### config.mk
export PLATFORM = asap7
export DESIGN_NAME = pipelined_permutation_network
export DESIGN_NICKNAME = d
export VERILOG_FILES = /design/src/rtl/pn_pkg.sv /design/src/rtl/pipelined_permutation_network_cmp_swap.sv /design/src/rtl/pipelined_permutation_network.sv
export SDC_FILE = /design/constraint.sdc
export NUM_CORES = 2
export LEC_CHECK = 0
export BUFFER_PORTS_ARGS = -buffer_cell BUFx2_ASAP7_75t_R
export CAP_MARGIN = 20
export CORE_MARGIN = 1
export CORE_UTILIZATION = 45
export CORNER = BC
export DETAILED_ROUTE_END_ITERATION = 10
export PLACE_DENSITY_LB_ADDON = 0.2
export SYNTH_ARGS = -nofsm -noshare
export SYNTH_HDL_FRONTEND = slang
export SYNTH_SLANG_ARGS = --single-unit
### constraint.sdc
# times in ps, capacitances in fF
create_clock -name clk -period 1240 [get_ports clk]
set_clock_uncertainty 15 [all_clocks]
set_input_delay 186 -clock clk [delete_from_list [all_inputs] [get_ports clk]]
set_output_delay 186 -clock clk [all_outputs]
set_load 2 [all_outputs]
### src/rtl/pn_pkg.sv
// Shared definitions for the pipelined permutation network: flit field defaults
// and the saturating age increment used by every compare-swap element.
package pn_pkg;

    localparam int PN_NUM_PORT   = 4;
    localparam int PN_WIDTH_FLIT = 64;
    localparam int PN_AGE_LSB    = 32;
    localparam int PN_AGE_W      = 8;
    // Valid and golden bits are placed relative to the top of the flit.
    localparam int PN_VALID_OFS  = 1;
    localparam int PN_GOLDEN_OFS = 2;

    function automatic logic [31:0] pn_age_inc_sat(input logic [31:0] age, input int age_w);
        logic [31:0] age_max;
        age_max = (age_w >= 32) ? 32'hFFFF_FFFF : ((32'd1 << age_w) - 32'd1);
        return (age >= age_max) ? age_max : age + 32'd1;
    endfunction

endpackage

### src/rtl/pipelined_permutation_network_cmp_swap.sv
// pn_cmp_swap: 2x2 compare-swap; the winner leaves on the lower lane, and both
// flits have their age bumped (saturating) when valid. Golden priority under PN_GOLDEN_EN.
module pn_cmp_swap
    import pn_pkg::*;
#(
    parameter int WIDTH_FLIT = PN_WIDTH_FLIT,
    parameter int AGE_LSB    = PN_AGE_LSB,
    parameter int AGE_W      = PN_AGE_W,
    parameter int VALID_BIT  = WIDTH_FLIT - PN_VALID_OFS
`ifdef PN_GOLDEN_EN
    ,
    parameter int GOLDEN_BIT = WIDTH_FLIT - PN_GOLDEN_OFS
`endif
) (
    input  logic [WIDTH_FLIT-1:0] lo_i,
    input  logic [WIDTH_FLIT-1:0] hi_i,
    output logic [WIDTH_FLIT-1:0] win_o,
    output logic [WIDTH_FLIT-1:0] lose_o
);

    function automatic logic [WIDTH_FLIT-1:0] age_bump(input logic [WIDTH_FLIT-1:0] f);
        logic [WIDTH_FLIT-1:0] r;
        r = f;
        if (f[VALID_BIT]) begin
            r[AGE_LSB +: AGE_W] = AGE_W'(pn_age_inc_sat(32'(f[AGE_LSB +: AGE_W]), AGE_W));
        end
        return r;
    endfunction

    logic             lo_v;
    logic             hi_v;
    logic [AGE_W-1:0] lo_age;
    logic [AGE_W-1:0] hi_age;
    logic             lo_wins;

    always_comb begin
        lo_v    = lo_i[VALID_BIT];
        hi_v    = hi_i[VALID_BIT];
        lo_age  = lo_i[AGE_LSB +: AGE_W];
        hi_age  = hi_i[AGE_LSB +: AGE_W];
        // Ties (and two invalid flits) keep the lower lane in front.
        lo_wins = 1'b1;
        if (lo_v != hi_v) begin
            lo_wins = lo_v;
`ifdef PN_GOLDEN_EN
        end else if (lo_v && (lo_i[GOLDEN_BIT] != hi_i[GOLDEN_BIT])) begin
            lo_wins = lo_i[GOLDEN_BIT];
`endif
        end else if (lo_v) begin
            lo_wins = (lo_age >= hi_age);
        end
        win_o  = age_bump(lo_wins ? lo_i : hi_i);
        lose_o = age_bump(lo_wins ? hi_i : lo_i);
    end

endmodule

### src/rtl/pipelined_permutation_network.sv
// Registered butterfly network that moves the highest-priority valid flit to lane 0
// in log2(NUM_PORT) stages. Optional golden-flit priority under PN_GOLDEN_EN.
module pipelined_permutation_network
    import pn_pkg::*;
#(
    parameter int NUM_PORT   = PN_NUM_PORT,
    parameter int WIDTH_FLIT = PN_WIDTH_FLIT,
    parameter int AGE_LSB    = PN_AGE_LSB,
    parameter int AGE_W      = PN_AGE_W,
    parameter int VALID_BIT  = WIDTH_FLIT - PN_VALID_OFS
`ifdef PN_GOLDEN_EN
    ,
    parameter int GOLDEN_BIT = WIDTH_FLIT - PN_GOLDEN_OFS
`endif
) (
    input  logic                           clk,
    input  logic                           reset,
    input  logic                           en,
    input  logic                           flush,
    input  logic [NUM_PORT*WIDTH_FLIT-1:0] din,
    output logic [NUM_PORT*WIDTH_FLIT-1:0] dout,
    output logic [NUM_PORT-1:0]            dout_valid
);

    localparam int S  = $clog2(NUM_PORT);
    localparam int NW = NUM_PORT * WIDTH_FLIT;

    logic [S-1:0][NW-1:0] stage_in;
    logic [S-1:0][NW-1:0] stage_d;
    logic [S-1:0][NW-1:0] stage_q;

    for (genvar s = 0; s < S; s++) begin : g_stage
        if (s == 0) begin : g_first
            assign stage_in[s] = din;
        end else begin : g_next
            assign stage_in[s] = stage_q[s-1];
        end

        for (genvar p = 0; p < NUM_PORT/2; p++) begin : g_pair
            // Pair p of stage s: insert a zero at bit s of p to get the lower lane.
            localparam int LO = ((p >> s) << (s + 1)) | (p & ((1 << s) - 1));
            localparam int HI = LO + (1 << s);

            pn_cmp_swap #(
                .WIDTH_FLIT (WIDTH_FLIT),
                .AGE_LSB    (AGE_LSB),
                .AGE_W      (AGE_W),
                .VALID_BIT  (VALID_BIT)
`ifdef PN_GOLDEN_EN
                ,
                .GOLDEN_BIT (GOLDEN_BIT)
`endif
            ) u_cmp_swap (
                .lo_i   (stage_in[s][LO*WIDTH_FLIT +: WIDTH_FLIT]),
                .hi_i   (stage_in[s][HI*WIDTH_FLIT +: WIDTH_FLIT]),
                .win_o  (stage_d[s][LO*WIDTH_FLIT +: WIDTH_FLIT]),
                .lose_o (stage_d[s][HI*WIDTH_FLIT +: WIDTH_FLIT])
            );
        end
    end

    // en advances every stage at once; flush clears only the valid bits and
    // overrides en, so din presented on a flush edge is dropped.
    always_ff @(posedge clk or posedge reset) begin
        if (reset) begin
            stage_q <= '0;
        end else if (flush) begin
            for (int s = 0; s < S; s++) begin
                for (int l = 0; l < NUM_PORT; l++) begin
                    stage_q[s][l*WIDTH_FLIT + VALID_BIT] <= 1'b0;
                end
            end
        end else if (en) begin
            stage_q <= stage_d;
        end
    end

    always_comb begin
        dout = stage_q[S-1];
        for (int l = 0; l < NUM_PORT; l++) begin
            dout_valid[l] = stage_q[S-1][l*WIDTH_FLIT + VALID_BIT];
        end
    end

endmodule

### asap7_excerpts/config.mk
# From asap7/config.mk (excerpt)
# The design's config.mk overrides what is set with ?=.
export DONT_USE_CELLS          = *x1p*_ASAP7* *xp*_ASAP7*
export DONT_USE_CELLS          += SDF* ICG*
export IO_PLACER_H             ?= M4
export IO_PLACER_V             ?= M5
export PLACE_DENSITY ?= 0.60
export MIN_ROUTING_LAYER       ?= M2
export MIN_CLK_ROUTING_LAYER   ?= M4
export MAX_ROUTING_LAYER       ?= M7
### asap7_excerpts/tech.lef
# From asap7/lef/asap7_tech_1x_201209.lef (excerpt)
LAYER M1
  TYPE ROUTING ;
  DIRECTION VERTICAL ;
  PITCH 0.036 ;
  WIDTH 0.018 ;
END M1
LAYER M2
  TYPE ROUTING ;
  DIRECTION HORIZONTAL ;
  WIDTH 0.018 ;
  PITCH 0.045 0.036 ;
END M2
LAYER M3
  TYPE ROUTING ;
  DIRECTION VERTICAL ;
  PITCH 0.036 ;
  WIDTH 0.018 ;
END M3
LAYER M4
  TYPE ROUTING ;
  DIRECTION HORIZONTAL ;
  PITCH 0.048 ;
  WIDTH 0.024 ;
END M4
LAYER M5
  TYPE ROUTING ;
  DIRECTION VERTICAL ;
  PITCH 0.048 ;
  WIDTH 0.024 ;
END M5
LAYER M6
  TYPE ROUTING ;
  DIRECTION HORIZONTAL ;
  PITCH 0.064 ;
  WIDTH 0.032 ;
END M6
LAYER M7
  TYPE ROUTING ;
  DIRECTION VERTICAL ;
  PITCH 0.064 ;
  WIDTH 0.032 ;
  TYPE ROUTING ;
  DIRECTION VERTICAL ;
END M7
# From asap7/lef/asap7sc7p5t_28_R_1x_220121a.lef (excerpt)
SITE asap7sc7p5t
  CLASS CORE ;
  SIZE 0.054 BY 0.270 ;
END asap7sc7p5t
### asap7_excerpts/setRC.tcl
# From asap7/setRC.tcl (excerpt)
# kohm/um and fF/um, for estimates until the routed wires are extracted.
set_layer_rc -layer M2 -resistance 4.62311E-02 -capacitance 1.84542E-01
set_layer_rc -layer M3 -resistance 3.63251E-02 -capacitance 1.53955E-01
set_layer_rc -layer M4 -resistance 2.03083E-02 -capacitance 1.89434E-01
set_layer_rc -layer M5 -resistance 1.93005E-02 -capacitance 1.71593E-01
set_layer_rc -layer M6 -resistance 1.18619E-02 -capacitance 1.76146E-01
set_layer_rc -layer M7 -resistance 1.25311E-02 -capacitance 1.47030E-01
set_wire_rc -signal -resistance 3.23151E-02 -capacitance 1.73323E-01
set_wire_rc -clock -resistance 5.13971E-02 -capacitance 1.44549E-01
### asap7_excerpts/cells.lib
/* Parts of the Liberty data used for synthesis and timing (excerpt, values as in the source).
   Cells: for some kinds of gate, the type with the most total area after synthesis. Some cells of
   the worst setup path after synthesis are included. Delay tables are given for some arcs of that
   path. Where several tables fit an arc's edges, the slowest sets its delay; tables that set no
   delay on this path are left out. Further tables are examples, with their first few index points
   only. Units and nominal conditions, the same in each file, are given once. Other cells,
   attributes and tables are omitted. */
/* asap7/lib/NLDM/asap7sc7p5t_AO_RVT_FF_nldm_211120.lib.gz */
library (asap7sc7p5t_AO_RVT_FF_nldm_211120) {
  delay_model : table_lookup;
  capacitive_load_unit (1,ff);
  leakage_power_unit : "1pW";
  time_unit : "1ps";
  voltage_unit : "1V";
  input_threshold_pct_fall : 50;
  input_threshold_pct_rise : 50;
  nom_temperature : 0;
  nom_voltage : 0.77;
  output_threshold_pct_fall : 50;
  output_threshold_pct_rise : 50;
  slew_lower_threshold_pct_fall : 10;
  slew_lower_threshold_pct_rise : 10;
  slew_upper_threshold_pct_fall : 90;
  slew_upper_threshold_pct_rise : 90;
  operating_conditions (PVT_0P77V_0C) {
    process : 1;
    temperature : 0;
    voltage : 0.77;
  }
  lu_table_template (delay_template_7x7_x1) {
    variable_1 : input_net_transition;
    variable_2 : total_output_net_capacitance;
  }
  power_lut_template (power_template_7x7_x1) {
    variable_1 : input_transition_time;
    variable_2 : total_output_net_capacitance;
  }
  cell (AO21x1_ASAP7_75t_R) {
    area : 0.08748;
    leakage_power () {
      value : 82.0151;
    }
    pin (Y) {
      direction : output;
      function : "(A1 * A2) + (B)";
      max_capacitance : 46.08;
      internal_power () {
        related_pin : "B";
        when : "(!A1 * !A2)";
        rise_power (power_template_7x7_x1) {
          index_1 ("5, 10, 20");
          index_2 ("0.72, 1.44");
          values ( \
            "0.124563, 0.130423", \
            "0.118582, 0.123404", \
            "0.11508, 0.119451" \
          );
        }
      }
    }
    pin (A1) {
      direction : input;
      capacitance : 0.620008;
      rise_capacitance : 0.620008;
      fall_capacitance : 0.611597;
    }
    pin (A2) {
      direction : input;
      capacitance : 0.634173;
      rise_capacitance : 0.634173;
      fall_capacitance : 0.634001;
    }
    pin (B) {
      direction : input;
      capacitance : 0.634463;
      rise_capacitance : 0.626818;
      fall_capacitance : 0.634463;
    }
  }
  cell (AOI21x1_ASAP7_75t_R) {
    area : 0.11664;
    pin (Y) {
      direction : output;
      function : "(!A1 * !B) + (!A2 * !B)";
      max_capacitance : 23.04;
      timing () {
        related_pin : "B";
        timing_sense : negative_unate;
        timing_type : combinational;
        when : "(A1 * !A2)";
        cell_rise (delay_template_7x7_x1) {
          index_1 ("5, 10, 20, 40, 80, 160, 320");
          index_2 ("0.36, 0.72, 1.44, 2.88, 5.76, 11.52, 23.04");
          values ( \
            "6.58224, 7.57425, 9.47029, 13.229, 20.5693, 35.1955, 64.3612", \
            "8.05003, 9.04459, 10.9626, 14.6989, 22.0752, 36.696, 65.8836", \
            "10.1169, 11.4443, 13.8547, 17.8818, 25.2913, 39.8242, 68.9943", \
            "12.9424, 14.6526, 17.8209, 23.0963, 31.6689, 46.3363, 75.462", \
            "16.785, 19.029, 23.0274, 29.9133, 41.2563, 59.0409, 88.1461", \
            "22.3696, 25.2988, 30.3598, 39.3327, 54.1722, 77.5126, 113.554", \
            "30.5717, 34.2711, 40.972, 52.4448, 71.599, 102.22, 149.492" \
          );
        }
      }
    }
    pin (A1) {
      direction : input;
      capacitance : 1.23979;
      rise_capacitance : 1.22328;
      fall_capacitance : 1.23979;
    }
    pin (A2) {
      direction : input;
      capacitance : 1.08977;
      rise_capacitance : 1.08884;
      fall_capacitance : 1.08977;
    }
    pin (B) {
      direction : input;
      capacitance : 1.24162;
      rise_capacitance : 1.24162;
      fall_capacitance : 1.23913;
    }
  }
}
/* asap7/lib/NLDM/asap7sc7p5t_INVBUF_RVT_FF_nldm_220122.lib.gz */
library (asap7sc7p5t_INVBUF_RVT_FF_nldm_211120) {
  lu_table_template (delay_template_7x7_x1) {
    variable_1 : input_net_transition;
    variable_2 : total_output_net_capacitance;
  }
  cell (BUFx3_ASAP7_75t_R) {
    area : 0.08748;
    pin (Y) {
      direction : output;
      function : "A";
      max_capacitance : 92.16;
      timing () {
        related_pin : "A";
        timing_sense : positive_unate;
        timing_type : combinational;
        cell_fall (delay_template_7x7_x1) {
          index_1 ("5, 10, 20, 40, 80, 160, 320");
          index_2 ("1.44, 2.88, 5.76, 11.52, 23.04, 46.08, 92.16");
          values ( \
            "12.1753, 13.7857, 16.5021, 21.2998, 30.376, 48.2728, 83.9723", \
            "13.7892, 15.4008, 18.1104, 22.91, 31.9999, 49.9048, 85.5989", \
            "16.8735, 18.4813, 21.196, 26.0084, 35.091, 52.977, 88.6855", \
            "21.4569, 23.1935, 26.0286, 30.9357, 40.0614, 57.9568, 93.6266", \
            "27.9178, 29.7985, 32.795, 37.8172, 47.0131, 64.9496, 100.498", \
            "36.7644, 38.8452, 42.1467, 47.4446, 56.6964, 74.5096, 110.114", \
            "49.6091, 51.953, 55.6697, 61.3955, 71.0156, 88.8578, 124.479" \
          );
        }
      }
    }
    pin (A) {
      direction : input;
      capacitance : 0.693513;
      rise_capacitance : 0.693366;
      fall_capacitance : 0.693513;
    }
  }
}
/* asap7/lib/NLDM/asap7sc7p5t_OA_RVT_FF_nldm_211120.lib.gz */
library (asap7sc7p5t_OA_RVT_FF_nldm_211120) {
  lu_table_template (delay_template_7x7_x1) {
    variable_1 : input_net_transition;
    variable_2 : total_output_net_capacitance;
  }
  cell (OA211x2_ASAP7_75t_R) {
    area : 0.11664;
    leakage_power () {
      value : 109.87;
    }
    pin (Y) {
      direction : output;
      function : "(A1 * B * C) + (A2 * B * C)";
      max_capacitance : 92.16;
    }
    pin (A1) {
      direction : input;
      capacitance : 0.541166;
      rise_capacitance : 0.536639;
      fall_capacitance : 0.541166;
    }
    pin (A2) {
      direction : input;
      capacitance : 0.570419;
      rise_capacitance : 0.570067;
      fall_capacitance : 0.570419;
    }
    pin (B) {
      direction : input;
      capacitance : 0.437017;
      rise_capacitance : 0.437017;
      fall_capacitance : 0.430291;
    }
    pin (C) {
      direction : input;
      capacitance : 0.447261;
      rise_capacitance : 0.447261;
      fall_capacitance : 0.439142;
    }
  }
  cell (OA21x2_ASAP7_75t_R) {
    area : 0.10206;
    pin (Y) {
      direction : output;
      function : "(A1 * B) + (A2 * B)";
      max_capacitance : 92.16;
      timing () {
        related_pin : "B";
        timing_sense : positive_unate;
        timing_type : combinational;
        when : "(A1 * !A2)";
        cell_fall (delay_template_7x7_x1) {
          index_1 ("5, 10, 20, 40, 80, 160, 320");
          index_2 ("1.44, 2.88, 5.76, 11.52, 23.04, 46.08, 92.16");
          values ( \
            "12.4676, 14.6307, 18.3546, 25.2463, 38.6877, 65.4517, 118.922", \
            "14.1212, 16.2854, 20.017, 26.9148, 40.3613, 67.126, 120.6", \
            "17.225, 19.4093, 23.1649, 30.0666, 43.5334, 70.2897, 123.764", \
            "21.69, 24.0173, 27.8848, 34.8689, 48.3291, 75.099, 128.561", \
            "27.9384, 30.4455, 34.4915, 41.5522, 55.0825, 81.8697, 135.299", \
            "36.5596, 39.3269, 43.6932, 50.9602, 64.507, 91.2314, 144.748", \
            "48.8549, 52.0634, 56.8968, 64.5998, 78.3291, 105.145, 158.617" \
          );
        }
      }
    }
    pin (A1) {
      direction : input;
      capacitance : 0.618357;
      rise_capacitance : 0.61012;
      fall_capacitance : 0.618357;
    }
    pin (A2) {
      direction : input;
      capacitance : 0.64849;
      rise_capacitance : 0.64849;
      fall_capacitance : 0.648421;
    }
    pin (B) {
      direction : input;
      capacitance : 0.636321;
      rise_capacitance : 0.636321;
      fall_capacitance : 0.629252;
    }
  }
}
/* asap7/lib/NLDM/asap7sc7p5t_SIMPLE_RVT_FF_nldm_211120.lib.gz */
library (asap7sc7p5t_SIMPLE_RVT_FF_nldm_250407) {
  cell (AND3x1_ASAP7_75t_R) {
    area : 0.08748;
    cell_leakage_power : 64.4823;
    leakage_power () {
      value : 64.4823;
    }
    pin (Y) {
      direction : output;
      function : "(A * B * C)";
      max_capacitance : 46.08;
    }
    pin (A) {
      direction : input;
      capacitance : 0.653322;
      rise_capacitance : 0.652422;
      fall_capacitance : 0.653322;
    }
    pin (B) {
      direction : input;
      capacitance : 0.612447;
      rise_capacitance : 0.612447;
      fall_capacitance : 0.601276;
    }
    pin (C) {
      direction : input;
      capacitance : 0.645417;
      rise_capacitance : 0.645417;
      fall_capacitance : 0.633478;
    }
  }
  cell (NAND2x1_ASAP7_75t_R) {
    area : 0.08748;
    cell_leakage_power : 73.0228;
    leakage_power () {
      value : 73.0228;
    }
    pin (Y) {
      direction : output;
      function : "(!A) + (!B)";
      max_capacitance : 46.08;
    }
    pin (A) {
      direction : input;
      capacitance : 1.07898;
      rise_capacitance : 1.07898;
      fall_capacitance : 1.04531;
    }
    pin (B) {
      direction : input;
      capacitance : 1.08055;
      rise_capacitance : 1.07894;
      fall_capacitance : 1.08055;
    }
  }
}
/* asap7/lib/NLDM/asap7sc7p5t_SEQ_RVT_FF_nldm_220123.lib */
library (asap7sc7p5t_SEQ_RVT_FF_nldm_220123) {
  power_lut_template (passive_power_template_7x1) {
    variable_1 : input_transition_time;
  }
  cell (DFFASRHQNx1_ASAP7_75t_R) {
    area : 0.37908;
    leakage_power () {
      value : 190.671;
    }
    pin (QN) {
      direction : output;
      function : "IQN";
      max_capacitance : 46.08;
    }
    pin (CLK) {
      direction : input;
      capacitance : 0.503152;
      rise_capacitance : 0.503152;
      fall_capacitance : 0.502958;
      internal_power () {
        when : "(!D * !RESETN * !SETN * !QN)";
        rise_power (passive_power_template_7x1) {
          index_1 ("5, 10, 20");
          values ( \
            "0.3345, 0.32966, 0.324972" \
          );
        }
      }
    }
    pin (D) {
      direction : input;
      capacitance : 0.623429;
      rise_capacitance : 0.623429;
      fall_capacitance : 0.620511;
    }
    pin (RESETN) {
      direction : input;
      capacitance : 0.802909;
      rise_capacitance : 0.802909;
      fall_capacitance : 0.800303;
    }
    pin (SETN) {
      direction : input;
      capacitance : 1.16446;
      rise_capacitance : 1.16211;
      fall_capacitance : 1.16446;
    }
    ff (IQN,IQNN) {
      clear : "!SETN";
      clocked_on : "CLK";
      next_state : "!D";
      preset : "!RESETN";
    }
  }
}
==> Word-level counts from Yosys, hierarchy flattened <==
Index checks and enable logic that the tools add are counted.
{ "totals": {"wordCells": 72, "regBits": 512, "in_bits": 260, "out_inout_bits": 260} }
{ "classes": {"n_reduce_logical": 2, "add_sub_neg": 8, "magnitude_cmp": 12, "bitwise_logic": 1, "mux": 41, "eq_ne": 4} }
{ "op_table": {"columns": ["cell", "n"], "rows": [
  ["2-to-1 mux 512 bit", 1],
  ["2-to-1 mux 64 bit", 8],
  ["2-to-1 mux 8 bit", 16],
  ["adder 8 x 1 -> 8 bit (second input constant)", 8],
  [">= comparator 8 bit (second input constant)", 8],
  [">= comparator 8 bit", 4],
  ["2-to-1 mux 1 bit", 16],
  ["!= test 1 bit", 4],
  ["AND reduction 2 bit", 1],
  ["nonzero test 2 bit", 1],
  ["NOT 1 bit", 1]
]} }

==> Logic depth before layout (Yosys ltp) <==
{ "depth": {"word_depth": 9, "mapped_depth": 12, "depth_no_buf": 9} }

==> By module <==
A second synthesis with hierarchy kept.
{ "unflattened": {"cells_unflattened": 3993, "hier_area_um2": 495.108} }
{ "by_module_without_submodules": {"columns": ["mod", "seq_area_each_um2", "n_inst", "area_per_inst_um2", "cells_each"], "rows": [
  ["pipelined_permutation_network", 194.089, 1, 330.937, 2225],
  ["pn_cmp_swap", 0.000, 4, 41.043, 442]
]} }

==> Least setup slack after synthesis <==
Ideal clock, no wire load.
{ "synth_timing": {"path_kind": "input port to flip-flop", "start": "in din[167]", "end": "reg stage_q, in the netlist stage_in[388]", "n_path_buf": 4, "required_time_ps": 1209.8, "arrival_ps": 421.9, "cell_stages": 12, "slack_ps": 787.9, "setup_ps": 15.2, "path_cell_list": "BUFx3 XNOR2x1 OA211x2 OA211x2 OA21x2 OAI21x1 BUFx3 BUFx3 BUFx3 NAND2x1 OA211x2 AOI21x1"} }
{ "synth_via": {"elab_chain_len": 4} }
{ "synth_rtl": {"columns": ["element", "line_no", "text"], "rows": [
  ["from (decl)", "pipelined_permutation_network.sv:20", "input logic [NUM_PORT*WIDTH_FLIT-1:0] din,"],
  [">= comparator 8 bit", "pipelined_permutation_network_cmp_swap.sv:50", "lo_wins = (lo_age >= hi_age);"],
  ["2-to-1 mux 1 bit", "pipelined_permutation_network_cmp_swap.sv:49", "end else if (lo_v) begin"],
  ["2-to-1 mux 1 bit", "pipelined_permutation_network_cmp_swap.sv:43", "if (lo_v != hi_v) begin"],
  ["2-to-1 mux 64 bit", "pipelined_permutation_network_cmp_swap.sv:52", "win_o = age_bump(lo_wins ? lo_i : hi_i);"],
  ["to (signal assigned)", "pipelined_permutation_network.sv:74", "stage_q <= stage_d;"],
  ["to (decl)", "pipelined_permutation_network.sv:30", "logic [S-1:0][NW-1:0] stage_q;"]
]} }
Every way passes these cells.
A chain may end at the register's enable or synchronous reset.

==> Worst setup path in the final report <==
{ "layout_timing": {"start": "in flush", "end": "reg stage_q, in the netlist dout[139]"} }
{ "layout_via": {"elab_chain_len": 2} }
{ "layout_rtl": {"columns": ["element", "line_no", "text"], "rows": [
  ["from (decl)", "pipelined_permutation_network.sv:19", "input logic flush,"],
  ["NOT 1 bit (no line)", null, null],
  ["AND reduction 2 bit (no line)", null, null]
]} }
Every way passes these cells.

==> Use of the excerpt's cells after synthesis <==
{ "synth_cell_usage": {"columns": ["lib_cell", "n", "area_um2"], "rows": [
  ["DFFASRHQNx1", 512, 194.089],
  ["AO21x1", 434, 37.966],
  ["NAND2x1", 395, 34.555],
  ["OA211x2", 296, 34.525],
  ["AOI21x1", 204, 23.795],
  ["AND3x1", 238, 20.820],
  ["OA21x2", 180, 18.371],
  ["BUFx3", 12, 1.050],
  ["other types (43)", 1177, 92.802],
  ["all cells", 3448, 457.972]
]} }

==> Worst setup path after synthesis, arc by arc <==
Ideal clock, no wire load.
{ "synth_path_start": {"path_kind": "input port to flip-flop", "port_arrival_ps": 186.0} }
{ "synth_arcs": {"columns": ["lib_cell", "pins", "edge_in_out", "input_transition_ps", "fanout", "load_cap_fF", "cell_delay_ps"], "rows": [
  ["BUFx3", "A->Y", "fall->fall", 0.0, 8, 6.50, 15.5],
  ["XNOR2x1", "B->Y", "fall->fall", 13.9, 1, 0.43, 14.9],
  ["OA211x2", "B->Y", "fall->fall", 8.4, 3, 1.93, 27.6],
  ["OA211x2", "B->Y", "fall->fall", 12.5, 3, 2.44, 29.9],
  ["OA21x2", "B->Y", "fall->fall", 13.8, 8, 5.20, 20.5],
  ["OAI21x1", "A1->Y", "fall->rise", 17.3, 5, 3.16, 17.8],
  ["BUFx3", "A->Y", "rise->rise", 26.3, 10, 7.34, 23.0],
  ["BUFx3", "A->Y", "rise->rise", 18.1, 10, 6.45, 20.5],
  ["BUFx3", "A->Y", "rise->rise", 16.2, 10, 10.79, 24.0],
  ["NAND2x1", "B->Y", "rise->fall", 24.6, 1, 0.43, 6.8],
  ["OA211x2", "B->Y", "fall->fall", 8.8, 1, 1.24, 26.4],
  ["AOI21x1", "B->Y", "fall->rise", 10.8, 1, 0.62, 9.0]
]} }
{ "synth_path_end": {"arrival_ps": 421.9, "required_time_ps": 1209.8, "slack_ps": 787.9} }

==> run summary <==
Most common cell after layout, fill and taps aside -> BUFx2
Die Ht -> 33.90 um
Setup slack, reg-to-reg -> 758 ps
N_diodes -> 0
Clock Path Buffers -> 3
Residual DRC count -> 0
Critical path endpoint category -> flip-flop
Crit Path Category -> in2reg
Final nets -> 4514
Clock Latency Late Sink -> 83 ps
R2r startpoint -> stage_in[484]$_DFFE_PP0P_
Placeable Area -> 1006 sq um
Min-Delay Path Class -> reg2reg
Via-to-Cell Ratio -> 7.881
Syn_area_per_cell -> 0.1328 sq um
Final hold vios -> 0
Lkg Pwr -> 262.4 nW
Worst Hold Launch -> stage_in[454]$_DFFE_PP0P_
GP Congestion -> 0.5798
Clk sinks -> 512
Tot GR Track Use -> 0.1234
First-pass GRT wire length -> 18.11 mm
First DRT Iteration DRCs -> 1032
Worst R2R End -> dout[237]$_DFFE_PP0P_
Critical-path cell list -> BUFx2, INVx1, NAND2x2, BUFx3, BUFx6f, AND2x2, AO21x1
Critical Path AT -> 672 ps
Vias in the first global route -> 30340
Number of buffers added on ports -> 519
Post-route ant nets -> 0
Routed Wire Length -> 12.36 mm
Dpl hpwl -> 8.576 mm
Setup TNS -> 0 ps
Async set or reset register ratio after synthesis -> 1.000
Sequential-to-total area share from yosys stat -> 0.4238
H-Tree Depth -> 1
Max-cap violations -> 0
Initial core utilization -> 0.4550
Rows -> 117
Mapped Area -> 458.0 sq um
CTS tree -> built
Power, Total -> 2.014 mW
Clock Tree Root -> BUFx8
Vias -> 36000
Synth Flop Type -> DFFASRHQNx1
Worst vdd ir -> 0.001958 V
Worst reg-to-reg path cell count -> 10
Max-slew violation count -> 0
Least-Margin Pin Slew -> 293.6 ps
Power per cell area -> 3855 nW/um^2
Post-Syn Instances -> 3448
Most frequent cells in the layout -> BUFx2 (526), DFFASRHQNx1 (512), TIEHIx1 (512)
Layout cell share with drive strength beyond 1 -> 0.3142
Post-synthesis register bit count -> 512
Distinct cells, synth -> 51
Largest net degree at the start of global routing -> 182
Ys Warns -> 1
Max incr delay on CP -> 108 ps
Post-CTS Setup Inserts -> 0
Fmax -> 1599 MHz
Hold_buf cts -> 0
Die Wd -> 33.90 um
Final Setup Violations -> 0
IO Count -> 520
Worst Path Required -> 1287 ps
Tmin final -> 625.6 ps
Clk pin slew, worst setup/hold paths -> 14 ps
Type of origin of the critical path -> primary input
Hold EP -> stage_in[454]$_DFFE_PP0P_
CTS buffer count -> 28
Tcrit/Tclk final -> 0.5045
RSZ-0062 raised after global routing -> false
Resize count post-CTS -> 0
Fin util -> 0.5191
DIE AREA -> 1149 sq um
Layout area overhead -> 14.07%
Headroom to the max-slew limit -> 0.08259
Grt total ovfl -> 0
Slowest cell on crit path -> NAND2x2
Status -> finished, final reports clean
Worst Hold Depth -> 1
Initial DRT Pass Iterations -> 4
Per-cell routed wire length -> 2.705 um
Crit Path Max Fanout -> 119
kinds of logic after synthesis:
family | synth area share
xor gates and xnor gates | 0.008468
buffers and inverters | 0.08911
AOI/OAI and AO/OA | 0.2971
other | 0.00009551
adders and majority gates | 0.001433
and+or+nand+nor | 0.1800
DFF | 0.4238
per-stage QoR:
step	cells	setup slack (ps)	hold slack [ps]	cell area, sq um
after floorplan	3959	53.26	22.31	480.3
after global placement	4512	612.1	23.97	509.2
after detailed placement	4512	610.4	24.21	509.2
after CTS	4563	688.5	24.38	520.9
after global routing	4568	612.0	24.92	522.4
final	4568	614.4	24.18	522.4
Yosys cell counts, types with 2 or more instances:
library cell,count,area [sq um]
AND2x2,154,13.47
AND3x1,238,20.82
AND4x1,17,1.735
AND5x1,5,0.5832
AO211x2,6,1.400
AO21x1,434,37.97
AO21x2,3,0.3062
AO221x1,8,1.166
AO222x2,5,0.8748
AO22x1,15,1.968
AO31x2,3,0.6998
AO32x1,4,0.4666
AOI211x1,15,2.624
AOI21x1,204,23.79
AOI221x1,7,1.429
AOI22x1,12,1.750
BUFx2,273,19.90
BUFx3,12,1.050
DFFASRHQNx1,512,194.1
INVx1,444,19.42
INVx2,3,0.1750
MAJx2,5,0.6561
NAND2x1,395,34.55
NAND3x1,2,0.3208
NOR2x1,22,1.925
NOR3x1,6,0.9623
OA211x2,296,34.53
OA21x2,180,18.37
OA222x2,7,1.225
OA22x2,13,1.895
OA31x2,7,1.531
OAI21x1,14,1.633
OAI22x1,13,1.895
OR2x2,16,1.400
OR3x1,40,3.499
OR3x2,6,0.6124
OR4x1,12,1.225
OR5x1,7,0.8165
XNOR2x2,6,0.9623
XOR2x2,16,2.566
area by class of cell:
| type | count | area (sq um) |
|---|---|---|
| Fill cell | 5473 | 484.0 |
| Multi-Input combinational cell | 2201 | 223.5 |
| Sequential cell | 512 | 194.1 |
| Timing Repair Buffer | 552 | 42.59 |
| Tie cell | 512 | 22.39 |
| Inverter | 447 | 19.62 |
| Clock buffer | 42 | 10.45 |
| Tap cell | 293 | 8.544 |
| Clock inverter | 9 | 1.254 |
how the worst max path moves through the flow:
stage / from / to / slack, ps / depth (start not counted)
2_1_floorplan: reset / dout[0]$_DFFE_PP0P_ / 53 / 1
3_3_place_gp: flush / dout[14]$_DFFE_PP0P_ / 612 / 7
3_5_place_dp: flush / dout[140]$_DFFE_PP0P_ / 610 / 7
4_1_cts: flush / dout[13]$_DFFE_PP0P_ / 689 / 7
5_1_grt: flush / stage_in[398]$_DFFE_PP0P_ / 612 / 6
6_report: flush / dout[139]$_DFFE_PP0P_ / 614 / 7
worst max-delay path, delay by kind of cell:
family / cells / cell delay (ps)
AND/OR/NAND/NOR: 2 / 143
buffers and inverters: 4 / 196
AO/OA/AOI/OAI: 1 / 13
per-layer routing:
metal  vias up  track usage  wire length [um]
M2       20100       0.3073              4554
M3        2652       0.2377              5750
M7           -            0                 0
M6           0            0                 3
M1       12830            -                 -
M5           2      0.03636               639
M4         417      0.02659              1410
sequential cells by signal, indices dropped and copies added, names as in the netlist:
register	count
stage_in	256
dout	256
power by group:
part	switching (mW)	internal, mW
sequential	0.0905	0.698
combinational	0.397	0.355
clock	0.231	0.242
No activity file was read; power rests on OpenSTA's default activity.
